--- src/rtl/game_types_pkg.sv ---
// game_types: shared types for the guess-the-code game.
//   digit_t  - one code digit (0..15 encoding, legal range set by DIGIT_MAX)
//   state_t  - game FSM states
//   fold_digit - maps a random nibble into 0..max
package game_types;

   typedef logic [3:0] digit_t;

   typedef enum logic [2:0] {
      S_SET_TARGET = 3'd0,
      S_GUESS      = 3'd1,
      S_SCORE      = 3'd2,
      S_WIN        = 3'd3,
      S_LOSE       = 3'd4
   } state_t;

   // A random nibble above max wraps down by (max+1). max >= 7 means a
   // single subtraction always lands inside the legal range.
   function automatic digit_t fold_digit(input digit_t raw, input digit_t max);
      logic [4:0] lim;
      lim = {1'b0, max} + 5'd1;
      return (raw <= max) ? raw : digit_t'({1'b0, raw} - lim);
   endfunction

endpackage

--- src/rtl/mastermind_core_if.sv ---
// mastermind_core_if: player input bundle feeding the game engine.
//   set_pulse - one-cycle confirm pulse
//   alt_pulse - one-cycle alternate pulse (random digit / backspace)
//   sw_val    - encoded switch value, meaningful when sw_valid = 1
//   lfsr_val  - free-running random nibble
// master drives the bundle, slave (the engine) consumes it.
interface mastermind_core_if;
   import game_types::*;

   logic   set_pulse;
   logic   alt_pulse;
   digit_t sw_val;
   logic   sw_valid;
   digit_t lfsr_val;

   modport master (output set_pulse, alt_pulse, sw_val, sw_valid, lfsr_val);
   modport slave  (input  set_pulse, alt_pulse, sw_val, sw_valid, lfsr_val);
endinterface

--- src/rtl/mastermind_scorer.sv ---
// mastermind_scorer: sequential Mastermind scoring.
//   clk, reset_n    - clock, async active-low reset
//   start           - one-cycle pulse, digits must be stable from then on
//   target, guess   - registered code and guess digits
//   done            - one-cycle pulse DIGIT_MAX+1 cycles after start
//   exact, part     - score, valid while done is high
// Sweeps v = 0..DIGIT_MAX, summing min(count of v in target, count of v
// in guess); that total minus the exact matches gives the misplaced hits.
module mastermind_scorer
   import game_types::*;
#(
   parameter int NUM_DIGITS = 4,
   parameter int DIGIT_MAX  = 9
) (
   input  logic                              clk,
   input  logic                              reset_n,
   input  logic                              start,
   input  digit_t [NUM_DIGITS-1:0]           target,
   input  digit_t [NUM_DIGITS-1:0]           guess,
   output logic                              done,
   output logic [$clog2(NUM_DIGITS+1)-1:0]   exact,
   output logic [$clog2(NUM_DIGITS+1)-1:0]   part
);
   localparam int CW = $clog2(NUM_DIGITS+1);

   digit_t        v_r;
   logic          busy_r;
   logic [CW-1:0] acc_r;
   logic          done_r;
   logic [CW-1:0] exact_r;
   logic [CW-1:0] part_r;

   logic [CW-1:0] cnt_t_s;
   logic [CW-1:0] cnt_g_s;
   logic [CW-1:0] min_s;
   logic [CW-1:0] exact_s;

   // Per-value occurrence counts, their minimum and the positional matches.
   always_comb begin
      cnt_t_s = '0;
      cnt_g_s = '0;
      exact_s = '0;
      for (int i = 0; i < NUM_DIGITS; i++) begin
         cnt_t_s = cnt_t_s + ((target[i] == v_r)      ? CW'(1) : CW'(0));
         cnt_g_s = cnt_g_s + ((guess[i]  == v_r)      ? CW'(1) : CW'(0));
         exact_s = exact_s + ((guess[i]  == target[i]) ? CW'(1) : CW'(0));
      end
      min_s = (cnt_t_s < cnt_g_s) ? cnt_t_s : cnt_g_s;
   end

   // Value sweep: start consumes v = 0, the last value produces done.
   always_ff @(posedge clk or negedge reset_n) begin
      if (!reset_n) begin
         v_r     <= 4'd0;
         busy_r  <= 1'b0;
         acc_r   <= '0;
         done_r  <= 1'b0;
         exact_r <= '0;
         part_r  <= '0;
      end else begin
         done_r <= 1'b0;
         if (start) begin
            acc_r  <= min_s;
            v_r    <= 4'd1;
            busy_r <= 1'b1;
         end else if (busy_r) begin
            if (v_r == 4'(DIGIT_MAX)) begin
               done_r  <= 1'b1;
               exact_r <= exact_s;
               part_r  <= acc_r + min_s - exact_s;
               busy_r  <= 1'b0;
               v_r     <= 4'd0;
            end else begin
               acc_r <= acc_r + min_s;
               v_r   <= v_r + 4'd1;
            end
         end
      end
   end

   assign done  = done_r;
   assign exact = exact_r;
   assign part  = part_r;
endmodule

--- src/rtl/mastermind_core.sv ---
// mastermind_core: guess-the-code game engine.
//   CLOCK_50, reset_n     - clock, async active-low reset
//   bus (slave)           - set/alt pulses, switch value, LFSR nibble
//   state                 - FSM state
//   target, guess         - secret code and current guess
//   is_random             - per-digit flag, digit came from the LFSR
//   cursor                - digit being entered
//   chances               - guesses remaining
//   exact_cnt, part_cnt   - last score
//   blink_on              - square wave toggling every BLINK_DIV cycles
module mastermind_core
   import game_types::*;
#(
   parameter int NUM_DIGITS  = 4,
   parameter int DIGIT_MAX   = 9,
   parameter int MAX_CHANCES = 5,
   parameter int BLINK_DIV   = 25_000_000
) (
   input  logic                                CLOCK_50,
   input  logic                                reset_n,
   mastermind_core_if.slave                    bus,
   output state_t                              state,
   output digit_t [NUM_DIGITS-1:0]             target,
   output digit_t [NUM_DIGITS-1:0]             guess,
   output logic [NUM_DIGITS-1:0]               is_random,
   output logic [$clog2(NUM_DIGITS)-1:0]       cursor,
   output logic [$clog2(MAX_CHANCES+1)-1:0]    chances,
   output logic [$clog2(NUM_DIGITS+1)-1:0]     exact_cnt,
   output logic [$clog2(NUM_DIGITS+1)-1:0]     part_cnt,
   output logic                                blink_on
);
   localparam int CUR_W = $clog2(NUM_DIGITS);
   localparam int CH_W  = $clog2(MAX_CHANCES+1);
   localparam int CNT_W = $clog2(NUM_DIGITS+1);
   localparam int BLK_W = (BLINK_DIV > 1) ? $clog2(BLINK_DIV) : 1;

   state_t                  state_r;
   digit_t [NUM_DIGITS-1:0] target_r;
   digit_t [NUM_DIGITS-1:0] guess_r;
   logic [NUM_DIGITS-1:0]   is_random_r;
   logic [CUR_W-1:0]        cursor_r;
   logic [CH_W-1:0]         chances_r;
   logic [CNT_W-1:0]        exact_cnt_r;
   logic [CNT_W-1:0]        part_cnt_r;
   logic                    start_r;
   logic [BLK_W-1:0]        blink_cnt_r;
   logic                    blink_r;

   logic                    accept_s;
   logic                    last_s;
   logic                    done_s;
   logic [CNT_W-1:0]        exact_s;
   logic [CNT_W-1:0]        part_s;

   assign accept_s = bus.set_pulse && bus.sw_valid && (bus.sw_val <= 4'(DIGIT_MAX));
   assign last_s   = (cursor_r == CUR_W'(NUM_DIGITS-1));

   // start fires the cycle after the final guess digit lands, so the
   // scorer sees the complete registered guess.
   mastermind_scorer #(.NUM_DIGITS(NUM_DIGITS), .DIGIT_MAX(DIGIT_MAX)) u_scorer (
      .clk     (CLOCK_50),
      .reset_n (reset_n),
      .start   (start_r),
      .target  (target_r),
      .guess   (guess_r),
      .done    (done_s),
      .exact   (exact_s),
      .part    (part_s)
   );

   // Game FSM and digit registers; set_pulse is checked before alt_pulse
   // so a simultaneous alt_pulse is dropped.
   always_ff @(posedge CLOCK_50 or negedge reset_n) begin
      if (!reset_n) begin
         state_r     <= S_SET_TARGET;
         target_r    <= '0;
         guess_r     <= '0;
         is_random_r <= '0;
         cursor_r    <= '0;
         chances_r   <= CH_W'(MAX_CHANCES);
         exact_cnt_r <= '0;
         part_cnt_r  <= '0;
         start_r     <= 1'b0;
      end else begin
         start_r <= 1'b0;
         case (state_r)
            S_SET_TARGET: begin
               if (accept_s || bus.alt_pulse) begin
                  target_r[cursor_r]    <= accept_s ? bus.sw_val
                                                    : fold_digit(bus.lfsr_val, 4'(DIGIT_MAX));
                  is_random_r[cursor_r] <= !accept_s;
                  if (last_s) begin
                     state_r   <= S_GUESS;
                     cursor_r  <= '0;
                     chances_r <= CH_W'(MAX_CHANCES);
                     guess_r   <= '0;
                  end else begin
                     cursor_r <= cursor_r + CUR_W'(1);
                  end
               end
            end
            S_GUESS: begin
               if (accept_s) begin
                  guess_r[cursor_r] <= bus.sw_val;
                  if (last_s) begin
                     state_r  <= S_SCORE;
                     cursor_r <= '0;
                     start_r  <= 1'b1;
                  end else begin
                     cursor_r <= cursor_r + CUR_W'(1);
                  end
               end else if (bus.alt_pulse && (cursor_r != '0)) begin
                  cursor_r                     <= cursor_r - CUR_W'(1);
                  guess_r[cursor_r - CUR_W'(1)] <= 4'd0;
               end
            end
            S_SCORE: begin
               if (done_s) begin
                  exact_cnt_r <= exact_s;
                  part_cnt_r  <= part_s;
                  if (exact_s == CNT_W'(NUM_DIGITS)) begin
                     state_r <= S_WIN;
                  end else begin
                     chances_r <= chances_r - CH_W'(1);
                     if (chances_r == CH_W'(1)) begin
                        state_r <= S_LOSE;
                     end else begin
                        state_r  <= S_GUESS;
                        cursor_r <= '0;
                        guess_r  <= '0;
                     end
                  end
               end
            end
            S_WIN, S_LOSE: begin
               if (bus.set_pulse) begin
                  state_r     <= S_SET_TARGET;
                  target_r    <= '0;
                  guess_r     <= '0;
                  is_random_r <= '0;
                  cursor_r    <= '0;
                  chances_r   <= CH_W'(MAX_CHANCES);
                  exact_cnt_r <= '0;
                  part_cnt_r  <= '0;
               end
            end
            default: begin
               state_r <= S_SET_TARGET;
            end
         endcase
      end
   end

   // Blink divider: free-running in every state, toggles on each wrap.
   always_ff @(posedge CLOCK_50 or negedge reset_n) begin
      if (!reset_n) begin
         blink_cnt_r <= '0;
         blink_r     <= 1'b0;
      end else if (blink_cnt_r == BLK_W'(BLINK_DIV-1)) begin
         blink_cnt_r <= '0;
         blink_r     <= !blink_r;
      end else begin
         blink_cnt_r <= blink_cnt_r + BLK_W'(1);
      end
   end

   assign state     = state_r;
   assign target    = target_r;
   assign guess     = guess_r;
   assign is_random = is_random_r;
   assign cursor    = cursor_r;
   assign chances   = chances_r;
   assign exact_cnt = exact_cnt_r;
   assign part_cnt  = part_cnt_r;
   assign blink_on  = blink_r;
endmodule

--- src/flat_wrapper.sv ---
// flat-port wrapper written by rule: the top's interface ports become plain ports
module mastermind_core_flat import game_types::*;
#(
   parameter int NUM_DIGITS  = 4,
   parameter int DIGIT_MAX   = 9,
   parameter int MAX_CHANCES = 5,
   parameter int BLINK_DIV   = 25_000_000
)
  (CLOCK_50, reset_n, state, target, guess, is_random, cursor, chances, exact_cnt, part_cnt, blink_on, bus_set_pulse, bus_alt_pulse, bus_sw_val, bus_sw_valid, bus_lfsr_val);
  mastermind_core_if bus_i ();
  input  logic CLOCK_50;
  input  logic reset_n;
  output state_t state;
  output digit_t [NUM_DIGITS-1:0] target;
  output digit_t [NUM_DIGITS-1:0] guess;
  output logic [NUM_DIGITS-1:0] is_random;
  output logic [$clog2(NUM_DIGITS)-1:0] cursor;
  output logic [$clog2(MAX_CHANCES+1)-1:0] chances;
  output logic [$clog2(NUM_DIGITS+1)-1:0] exact_cnt;
  output logic [$clog2(NUM_DIGITS+1)-1:0] part_cnt;
  output logic blink_on;
  input wire logic [$bits(bus_i.set_pulse)-1:0] bus_set_pulse;
  input wire logic [$bits(bus_i.alt_pulse)-1:0] bus_alt_pulse;
  input wire logic [$bits(bus_i.sw_val)-1:0] bus_sw_val;
  input wire logic [$bits(bus_i.sw_valid)-1:0] bus_sw_valid;
  input wire logic [$bits(bus_i.lfsr_val)-1:0] bus_lfsr_val;
  assign bus_i.set_pulse = bus_set_pulse;
  assign bus_i.alt_pulse = bus_alt_pulse;
  assign bus_i.sw_val = bus_sw_val;
  assign bus_i.sw_valid = bus_sw_valid;
  assign bus_i.lfsr_val = bus_lfsr_val;
  mastermind_core #(.NUM_DIGITS(NUM_DIGITS), .DIGIT_MAX(DIGIT_MAX), .MAX_CHANCES(MAX_CHANCES), .BLINK_DIV(BLINK_DIV)) u_core (.CLOCK_50(CLOCK_50), .reset_n(reset_n), .bus(bus_i), .state(state), .target(target), .guess(guess), .is_random(is_random), .cursor(cursor), .chances(chances), .exact_cnt(exact_cnt), .part_cnt(part_cnt), .blink_on(blink_on));
endmodule
--- config.mk ---
export PLATFORM = asap7
export DESIGN_NAME = mastermind_core_flat
export DESIGN_NICKNAME = d
export VERILOG_FILES = /design/src/rtl/game_types_pkg.sv /design/src/rtl/mastermind_core_if.sv /design/src/rtl/mastermind_scorer.sv /design/src/rtl/mastermind_core.sv /design/src/flat_wrapper.sv
export SDC_FILE = /design/constraint.sdc
export NUM_CORES = 1
export LEC_CHECK = 0
export BUFFER_PORTS_ARGS = -buffer_cell BUFx2_ASAP7_75t_R
export CAP_MARGIN = 20
export CORE_MARGIN = 0.5
export CORE_UTILIZATION = 40
export CORNER = TC
export CTS_CLUSTER_SIZE = 14
export DETAILED_ROUTE_END_ITERATION = 8
export HOLD_SLACK_MARGIN = 2.0
export MAX_ROUTING_LAYER = M5
export PLACE_DENSITY_LB_ADDON = 0.2
export SKIP_CTS_REPAIR_TIMING = 1
export SLEW_MARGIN = 25
export SYNTH_ARGS = -nofsm -noshare
export SYNTH_HDL_FRONTEND = slang
export SYNTH_SLANG_ARGS = --single-unit
--- constraint.sdc ---
# times in ps, capacitances in fF
create_clock -name CLOCK_50 -period 809 [get_ports CLOCK_50]
set_clock_uncertainty 20 [all_clocks]
set_input_delay 80.9 -clock CLOCK_50 [delete_from_list [all_inputs] [get_ports CLOCK_50]]
set_output_delay 80.9 -clock CLOCK_50 [all_outputs]
set_load 1 [all_outputs]
==> key figures, run 1 <==
Cells and area
  • Register area: 34.88 um^2
  • Final core occ: 0.4716
  • Area Growth Syn to Fin: 15.09%
  • Combined area of the multi-input logic cells: 42.43 um^2
  • Nets: ~720
  • Antenna Cells: 0
  • Fillers: 1027
  • Share of cells above drive strength 1: 0.3087

Power
  • Logic pwr share: 0.056
  • Sequential share of power: 0.480
  • Total Power: 182.9 uW
  • Leak: 0.08321 uW
  • Switching power: a little under 60 uW
  • Clock Power Share: 0.463
  • PD cells: 1937 mW/mm^2
  • P_int: 124.0 uW
  • Switch share: 0.3217
  • VDD IR max: ~0.00066 V

Detailed routing
  • WL/cell: around 2.1 um
  • Routed Wire Length: approximately 1700 um
  • Final ANT Viol Nets: 0
  • Vias per Instance: ~7.0
  • Detailed router's first-iteration violation count: 166
  • Vias: 5659
  • # DRC: 0
  • Drt first pass iters: 4

Clocking
  • Worst skew pair latency: 67 ps
  • CTS max path bufs: 2
  • # clock sinks: 92
  • CTS clk-pin slew, worst paths: 30 ps
  • CTS tree: built
  • Clock Tree Root: BUFx4
  • TritonCTS buffer count: 9
  • H-tree levels: 3

Setup path
  • Crit end category: register
  • CP Class: reg -> reg
  • WP data arrival: 768 ps
  • Crit-path max FO: 13
  • CP Launch Type: register
  • Critical Path RT: about 840 ps

Floorplanning
  • Row count: between 50 and 60
  • Initial Util: 0.4097
  • Die height: 15.32 um
  • Core ar.: 200.2 um^2
  • Die area: between 200 and 250 um^2
  • I/O pin cnt: between 60 and 70
  • Die width: approximately 15 um

STA
  • Fmax: 1.354 GHz
  • Final Slew Violations: 0
  • Worst Hold Slack: 14.55 ps
  • Fin crit share: 0.9129
  • Final setup vio count: 0
  • Worst slew margin: 0.5168
  • Final setup TNS: 0 ps
  • Setup repair after global routing missed its margin: false
  • Final number of hold-violating endpoints: 0
  • Worst-Margin Slew: 154.6 ps
  • Final worst setup slack: 70.43 ps
  • Post-layout min period: 738.6 ps

Place
  • DP HPWL: 1281 um
  • Routability cong.: 0.5989
  • Pre-CTS setup slack: around 77 ps
  • Port buffer count: 63

Yosys
  • Compound-cell area share of the yosys netlist: 0.1687
  • Syn avg cell area: 0.1491 um^2
  • Asr flop ratio synth: 1.000
  • #FFs+latches synth: roughly 90
  • Largest family of logic cells by synthesized area: simple AND/OR/NAND/NOR gates
  • Post-Syn Area: approximately 82 um^2
  • Sequential share of the synthesized area: 0.4252
  • Post-synthesis adder-cell area fraction: 0.01404
  • Synthesis warning total: 1
  • Simple-gate share of the synthesized area: 0.1899
  • XOR/XNOR Fraction of Synth Area: 0.1447
  • Main flop type after synthesis: DFFASRHQNx1
  • Mapped Cells: 550
  • Cell variety after synth: 36

Min path
  • Hold crit path type: in -> async

Run
  • Max Cap Viol: 0

Status
  • Status: finished, final reports clean

Global routing
  • First-pass GRT wire length: 2662 um
  • Pin count of the biggest net entering global routing: 50
  • M2 GRT Util: 0.2136
  • GRT Total Usage: 0.1167
  • M3 GRT Util: 0.1836
  • Grt ovf: 0
  • Global routing's busiest layer: M2
  • Vias in the first global route: around 5400
  • Grt M4 use: 0.01833
==> power groups by stage <==
| stage | clock network, uW | logic (uW) | registers [uW] |
|---|---|---|---|
| after detailed placement | 0 | 10.2 | 91.0 |
| final | 84.7 | 10.3 | 87.8 |
| after global routing | 89.8 | 11.1 | 87.8 |
| after floorplan | 0 | 5.41 | 91.0 |
| after global placement | 0 | 10.1 | 91.0 |
| after CTS | 85.6 | 10.2 | 87.9 |
==> worst max-delay path, stage by stage, from the launching register on <==
cell	delay, ps
DFFASRHQNx1	115
XNOR2x2	50
AND4x1	23
FAx1	84
OR5x1	61
MAJx2	33
OR2x2	29
AOI21x1	21
FAx1	84
FAx1	41
XNOR2x2	42
XNOR2x2	29
XNOR2x2	35
XNOR2x2	28
OA21x2	20
==> layout make-up <==
type	instances	area share
clock buffer	11	0.01406
clock inverter	5	0.007414
inverter	73	0.03414
multi-input combinational	365	0.4495
sequential	92	0.3695
tap	104	0.03213
tie	92	0.04263
timing repair buffer	65	0.05066
==> flip-flops by register name, summed over array words and instances (netlist names), 4 cells and up <==
signal,cells
u_core.u_scorer.v_r,4
u_core.blink_cnt_r,25
u_core.guess,16
u_core.is_random,4
u_core.target,16
==> metrics by stage <==
stage	area [um^2]	std cells
finish	94.39	807
global route	94.39	807
CTS	94.39	807
detailed placement	92.36	791
global placement	92.36	791
floorplan	85.99	641
==> kinds of logic after synthesis <==
| kind of cell | Yosys count |
|---|---|
| buffers and inverters | 92 |
| AO/OA/AOI/OAI | 117 |
| XOR/XNOR | 74 |
| flip-flops | 92 |
| other | 1 |
| AND/OR/NAND/NOR | 168 |
| adder cells (fa/ha/maj) | 6 |
==> routing by layer <==
| metal | vias to the layer above | routed length [um] | share of wire |
|---|---|---|---|
| M6 | 0 | 0 | 0 |
| M2 | 3302 | 674 | 0.40 |
| M5 | 0 | 40 | 0.024 |
| M1 | 2063 | - | - |
| M7 | - | 0 | 0 |
| M3 | 247 | 862 | 0.52 |
| M4 | 47 | 88 | 0.053 |
==> cell usage in the layout (no fill, tap or decap), types with 14 or more instances in the layout <==
cell type / count
DFFASRHQNx1: 92
TIEHIx1: 92
INVx1: 71
BUFx2: 62
XNOR2x2: 43
NAND2x1: 33
XOR2x2: 31
OR3x1: 26
AO21x1: 25
AND3x1: 24
OAI22x1: 24
AND2x2: 23
OAI21x1: 18
OA21x2: 15
OR4x1: 14
==> cells in the mapped netlist (15+ instances only) <==
cell | n | share of area
AND2x2 | 23 | 0.025
INVx1 | 71 | 0.038
XOR2x2 | 31 | 0.061
DFFASRHQNx1 | 92 | 0.43
AO21x1 | 25 | 0.027
NAND2x1 | 33 | 0.035
XNOR2x2 | 43 | 0.084
AND3x1 | 24 | 0.026
OAI22x1 | 24 | 0.043
BUFx2 | 15 | 0.013
OAI21x1 | 18 | 0.026
OA21x2 | 15 | 0.019
OR3x1 | 26 | 0.028
==> worst paths after layout <==
path | start | to | slack (ps) | cells past startpoint
worst max-delay path | u_core.u_scorer.v_r[1] | u_core.u_scorer.part[2] | 70 | 14
worst min-delay path | reset_n | u_core.blink_cnt_r[4] | 15 | 1
worst max register to register | u_core.u_scorer.v_r[1] | u_core.u_scorer.part[2] | 70 | 14
worst min register to register | u_core.exact_cnt[0] | u_core.exact_cnt[0] | 35 | 1
max in group asynchronous | reset_n | u_core.chances[0] | 599 | 2
min in group CLOCK_50 | bus_lfsr_val[0] | u_core.target[8] | 34 | 3
Power figures use the tool's default switching activity.
==> run 2: changes to the inputs <==
Settings changed: CORE_ASPECT_RATIO set to 0.5.
==> run 2 against run 1 <==
Combinational power hardly changed. Cell count is 3.7% lower. Worst hold slack worse by 5.0 ps. Sequential cell count stayed put. Die area is 0.75% higher. Critical path type unchanged. Critical endpoint unchanged.
==> key figures, run 2 (same netlist as run 1, synthesis figures left out) <==
Setup path
  • Reg-to-reg setup timing slack: 67 ps (-3 ps)
  • Slowest stage delay, CP: 118 ps (+3 ps)
  • Start of the worst register-to-register path: u_core.u_scorer.v_r[2]
  • Crit end category: register
  • CP max-delay cell: DFFASRHQNx1
  • Cell Chain, Critical Path: XNOR2x2, AND4x1, FAx1, OR5x1, MAJx2, OR2x2, AOI21x1, FAx1, FAx1, XNOR2x2, XNOR2x2, XNOR2x2, XNOR2x2, OA21x2
  • WP data arrival: 772 ps (+4 ps)
  • CP top delay family: adder cells
  • Most Frequent Cell on Critical Path: XNOR2x2
  • CP bufs+invs: 0 (unchanged)
  • CP Class: reg -> reg
  • Crit-path max FO: 14 (+1)
  • Worst R2R Path Depth: 14 (unchanged)
  • R2r endpoint: u_core.u_scorer.part[2]
  • CP Launch Type: register
  • Critical Path RT: 839 ps (about the same)

Detailed routing
  • Vias: 5513 (-2.6%)
  • Routed wl M3: 789 um (-8.5%)
  • M2 Routed Length: 715 um (+6.1%)
  • Drt first pass iters: 3 (-1)
  • # DRC: 0 (unchanged)
  • WL/cell: 2.118 um (+2.7%)
  • Detailed router's first-iteration violation count: 57 (-66%)
  • Routed Wire Length: 1646 um (-1.1%)
  • DR WL M4: 102 um (+16%)
  • Final ANT Viol Nets: 0 (unchanged)
  • Vias per Instance: 7.095 (+1.2%)

Clocking
  • CTS tree: built
  • H-tree levels: 3 (unchanged)
  • CTS clk-pin slew, worst paths: 29 ps (about the same)
  • Clock Tree Root: BUFx4
  • CTS max path bufs: 2 (unchanged)
  • # clock sinks: 92 (unchanged)
  • TritonCTS buffer count: 9 (unchanged)
  • Worst skew pair latency: 68 ps (about the same)

STA
  • Post-layout min period: 741.7 ps (+3.084 ps)
  • Setup repair after global routing missed its margin: false
  • Fin crit share: 0.9168 (+0.003812)
  • Final number of hold-violating endpoints: 0 (unchanged)
  • Final setup TNS: 0 ps (unchanged)
  • Final setup vio count: 0 (unchanged)
  • Worst slew margin: 0.3721 (-0.1446)
  • Fmax: 1.348 GHz (-0.42%)
  • Final Slew Violations: 0 (unchanged)
  • Worst Hold Slack: 9.546 ps (-5.005 ps)
  • Worst-Margin Slew: 200.9 ps (+46.29 ps)

Power
  • Switch share: 0.3291 (+0.007431)
  • Logic pwr share: 0.061 (+0.005)
  • Leak: 0.08246 uW (-0.90%)
  • PD cells: 1836 mW/mm^2 (-5.2%)
  • P_int: 114.4 uW (-7.7%)
  • Sequential share of power: 0.515 (+0.035)
  • VDD IR max: 0.0008542 V (+30%)
  • Switching power: 56.17 uW (-4.5%)
  • Total Power: 170.7 uW (-6.7%)
  • Clock Power Share: 0.424 (-0.039)

Cells and area
  • Share of cells above drive strength 1: 0.3087 (unchanged)
  • Area Growth Syn to Fin: 13.33%
  • Most flops, register: u_core.blink_cnt_r
  • Most frequent cells in the layout: DFFASRHQNx1, TIEHIx1, INVx1
  • Final instance area: 92.95 um^2 (-1.5%)
  • Max reg flops: 25 (unchanged)
  • Post-Layout Cell Count: 777 (-3.7%)
  • Antenna Cells: 0 (unchanged)
  • Nets: 716 (unchanged)

Place
  • Placed Area: 91.40 um^2 (-1.0%)
  • Routability cong.: 0.6185 (+3.3%)
  • Post-Place Cells: 760 (-3.9%)
  • Port buffer count: 63 (unchanged)
  • DP HPWL: 1256 um (-1.9%)

Floorplanning
  • I/O pin cnt: 64 (unchanged)
  • Die height: 11.13 um (-27%)
  • Core ar.: 201.8 um^2 (+0.80%)
  • Die area: 236.4 um^2 (+0.75%)
  • Die width: 21.25 um (+39%)
  • Row count: 37 (-29%)
  • Initial Util: 0.4065 (-0.003258)

Global routing
  • Vias in the first global route: 5072 (-5.5%)
  • First-pass GRT wire length: 2624 um (-1.4%)
  • Pin count of the biggest net entering global routing: 62 (+24%)
  • Grt ovf: 0 (unchanged)
  • GRT Total Usage: 0.1145 (-0.002118)

Status
  • Status: finished, final reports clean

Min path
  • Hold crit path type: in -> async

Run
  • Max Cap Viol: 0 (unchanged)
## run 2: cell count changes in the layout (fill, tap and decap cells not counted)
cell | before | now
INVx4 | 0 | 3
INVx5 | 3 | 0
INVx3 | 1 | 3
BUFx3 | 3 | 2
BUFx2 | 62 | 64
CKINVDCx5p33 | 1 | 0
BUFx10 | 2 | 0
## run 2: final cells by class
type                            count  area (um^2)
Fill cell                        1095        108.8
Multi-Input combinational cell    365        42.43
Sequential cell                    92        34.88
Timing Repair Buffer               65        4.768
Tie cell                           92        4.024
Inverter                           73        3.222
Tap cell                           74        2.158
Clock buffer                       10       0.9914
Clock inverter                      6       0.4811
## run 2: stage by stage
stage	setup slack (ps)	util
6_report	67.35	0.4607
5_1_grt	44.52	0.4607
4_1_cts	66.77	0.4603
3_5_place_dp	72.76	0.4530
3_3_place_gp	81.81	0.4530
2_1_floorplan	118.7	-
## run 2: routing by layer
| metal | global-route usage | share of wire |
|---|---|---|
| M7 | - | 0 |
| M6 | - | 0 |
| M5 | 0.02021 | 0.024 |
| M4 | 0.02651 | 0.062 |
| M3 | 0.1685 | 0.48 |
| M2 | 0.2169 | 0.43 |
## run 2: power groups by stage
stage	logic, uW	clock network [uW]	registers (uW)
6_report	10.3	72.4	87.9
5_1_grt	11.1	78.8	87.8
4_1_cts	10.2	74.9	87.9
3_5_place_dp	10.2	0	91.0
3_3_place_gp	10.2	0	91.0
2_1_floorplan	5.41	0	91.0
## run 2: worst max-delay path by stage
stage / slack [ps] / cells after the start / from / to
after floorplan: 119 / 15 / u_core.u_scorer.v_r[2] / u_core.u_scorer.part[2]
after global placement: 82 / 14 / u_core.u_scorer.v_r[2] / u_core.u_scorer.part[2]
after CTS: 67 / 14 / u_core.u_scorer.v_r[2] / u_core.u_scorer.part[2]
final: 67 / 14 / u_core.u_scorer.v_r[2] / u_core.u_scorer.part[2]
after detailed placement: 73 / 14 / u_core.u_scorer.v_r[2] / u_core.u_scorer.part[2]
after global routing: 45 / 14 / u_core.u_scorer.v_r[2] / u_core.u_scorer.part[2]
## run 2: worst reg2reg max path: cells and delay by family, from the launching register on
family | cells | stage delay (ps)
fa+ha+maj | 4 | 240
simple gates | 3 | 115
compound gates | 2 | 41
xor+xnor | 5 | 190
flops | 1 | 118
==> run 3: changes to the inputs <==
==> constraint.sdc (replaced) <==
# times in ps, capacitances in fF
create_clock -name CLOCK_50 -period 809 [get_ports CLOCK_50]
set_clock_uncertainty 20 [all_clocks]
set_input_delay 202.25 -clock CLOCK_50 [delete_from_list [all_inputs] [get_ports CLOCK_50]]
set_output_delay 202.25 -clock CLOCK_50 [all_outputs]
set_load 1 [all_outputs]
==> run 3 against run 2 <==
Combinational power is essentially flat. Register-to-register slack about the same. Critical path depth is the same. Highest routed layer unchanged. Cell count fell by 0.13%. Sequential cell count is the same. Worst setup slack improved by 0.32 ps. Sequential power about the same. First-iteration DRC count fell by 1.8%.
==> key figures, run 3 (same netlist as run 1, synthesis figures left out) <==
Status
  • Status: finished, final reports clean

Detailed routing
  • WL/cell: 2.124 um (+0.25%)
  • # DRC: 0 (unchanged)
  • M2 Routed Length: 716 um (+0.14%)
  • Vias: 5514 (+0.018%)
  • Final ANT Viol Nets: 0 (unchanged)
  • Detailed router's first-iteration violation count: 56 (-1.8%)
  • Drt first pass iters: 3 (unchanged)
  • Vias per Instance: 7.106 (+0.15%)
  • DR WL M4: 101 um (-0.98%)
  • Routed Wire Length: 1648 um (+0.12%)
  • Top routing layer in use: M5
  • Routed wl M3: 791 um (+0.25%)

Setup path
  • CP Class: reg -> reg
  • Reg-to-reg setup timing slack: 68 ps (about the same)
  • Slowest stage delay, CP: 118 ps (about the same)
  • Crit end category: register
  • WP data arrival: 771 ps (about the same)
  • Most Frequent Cell on Critical Path: XNOR2x2
  • Crit-path max FO: 14 (unchanged)
  • Cell Chain, Critical Path: XNOR2x2, AND4x1, FAx1, OR5x1, MAJx2, OR2x2, AOI21x1, FAx1, FAx1, XNOR2x2, XNOR2x2, XNOR2x2, XNOR2x2, OA21x2
  • CP Launch Type: register
  • Critical Path RT: 839 ps (about the same)
  • CP max-delay cell: DFFASRHQNx1

Clocking
  • Worst skew pair latency: 68 ps (about the same)
  • TritonCTS buffer count: 9 (unchanged)
  • H-tree levels: 3 (unchanged)
  • CTS max path bufs: 2 (unchanged)
  • # clock sinks: 92 (unchanged)
  • CTS clk-pin slew, worst paths: 27 ps (about the same)
  • Clock Tree Root: BUFx4
  • CTS tree: built

STA
  • Setup repair after global routing missed its margin: false
  • Worst-Margin Slew: 200.5 ps (-0.4322 ps)
  • Final setup vio count: 0 (unchanged)
  • Fin crit share: 0.9164 (about the same)
  • Final Slew Violations: 0 (unchanged)
  • Fmax: 1.349 GHz (about the same)
  • Final number of hold-violating endpoints: 0 (unchanged)
  • Post-layout min period: 741.3 ps (-0.3190 ps)
  • Final setup TNS: 0 ps (unchanged)
  • Worst Hold Slack: 35.05 ps (+25.50 ps)
  • Worst slew margin: 0.3735 (+0.001351)

Floorplanning
  • I/O pin cnt: 64 (unchanged)
  • Row count: 37 (unchanged)
  • Die area: 236.4 um^2 (unchanged)
  • Initial Util: 0.4065 (unchanged)
  • Core ar.: 201.8 um^2 (unchanged)
  • Die width: 21.25 um (unchanged)
  • Die height: 11.13 um (unchanged)

Power
  • PD cells: 1838 mW/mm^2 (about the same)
  • Sequential share of power: 0.515 (about the same)
  • VDD IR max: 0.0008543 V (about the same)
  • Switching power: 56.21 uW (about the same)
  • Logic pwr share: 0.060 (about the same)
  • Clock Power Share: 0.425 (about the same)
  • P_int: 114.4 uW (about the same)
  • Switch share: 0.3294 (about the same)
  • Leak: 0.08239 uW (about the same)

Global routing
  • GRT Total Usage: 0.1145 (unchanged)
  • First-pass GRT wire length: 2624 um (unchanged)
  • Vias in the first global route: 5072 (unchanged)
  • Grt ovf: 0 (unchanged)
  • Pin count of the biggest net entering global routing: 62 (unchanged)

Cells and area
  • Most flops, register: u_core.blink_cnt_r
  • Antenna Cells: 0 (unchanged)
  • Share of cells above drive strength 1: 0.3077 (-0.0009848)
  • Nets: 715 (-0.14%)
  • Area Growth Syn to Fin: 13.24% (about the same)
  • Fillers: 1094 (-0.091%)
  • Max reg flops: 25 (unchanged)
  • Most frequent cells in the layout: DFFASRHQNx1, TIEHIx1, INVx1

Place
  • Port buffer count: 63 (unchanged)
  • DP HPWL: 1256 um (unchanged)
  • Routability cong.: 0.6185 (unchanged)

Min path
  • Hold crit path type: reg -> reg

Run
  • Max Cap Viol: 0 (unchanged)
-- run 3: power groups by stage --
stage	logic (uW)	registers (uW)	clock network, uW
2_1_floorplan	5.41	91.0	0
3_3_place_gp	10.2	91.0	0
3_5_place_dp	10.2	91.0	0
4_1_cts	10.2	87.9	74.9
5_1_grt	11.0	87.8	78.8
6_report	10.2	87.9	72.5
-- run 3: critical path: cells and delay by family, from the launching register on --
kind	cells	cell delay (ps)
AOI/OAI and AO/OA	2	41
xor gates and xnor gates	5	185
adders and majority gates	4	239
DFF	1	118
and+or+nand+nor	3	115
-- run 3: area by class of cell --
cell class | count | area [um^2] | share of cell area
multi-input combinational | 365 | 42.43 | 0.4568
sequential | 92 | 34.88 | 0.3755
timing repair buffer | 64 | 4.695 | 0.05055
tie | 92 | 4.024 | 0.04333
inverter | 73 | 3.222 | 0.03469
tap | 74 | 2.158 | 0.02323
clock buffer | 10 | 0.9914 | 0.01068
clock inverter | 6 | 0.4811 | 0.005181
-- run 3: path summary, 6_finish.rpt --
path | from | to | cells after the start
worst min-delay path | u_core.exact_cnt[2] | u_core.exact_cnt[2] | 1
min in group asynchronous | reset_n | u_core.chances[1] | 1
worst max-delay path | u_core.u_scorer.v_r[2] | u_core.u_scorer.part[2] | 14
max in group asynchronous | reset_n | u_core.blink_cnt_r[14] | 2
worst max register to register | u_core.u_scorer.v_r[2] | u_core.u_scorer.part[2] | 14
worst min register to register | u_core.exact_cnt[2] | u_core.exact_cnt[2] | 1
-- run 3: layer usage --
metal	vias up	global-route usage
M7	-	-
M6	0	-
M5	0	0.02021
M4	57	0.02651
M3	244	0.1685
M2	3152	0.2169
M1	2061	-
-- run 3: through the flow --
stage / util / setup slack [ps] / total power, uW / cells / cell area [um^2]
floorplan: - / 118.7 / 96.39 / 641 / 85.99
global placement: 0.4530 / 81.81 / 101.2 / 760 / 91.40
detailed placement: 0.4530 / 72.76 / 101.2 / 760 / 91.40
CTS: 0.4603 / 66.77 / 173.1 / 776 / 92.87
global route: 0.4603 / 44.52 / 177.6 / 776 / 92.87
finish: 0.4603 / 67.66 / 170.7 / 776 / 92.87
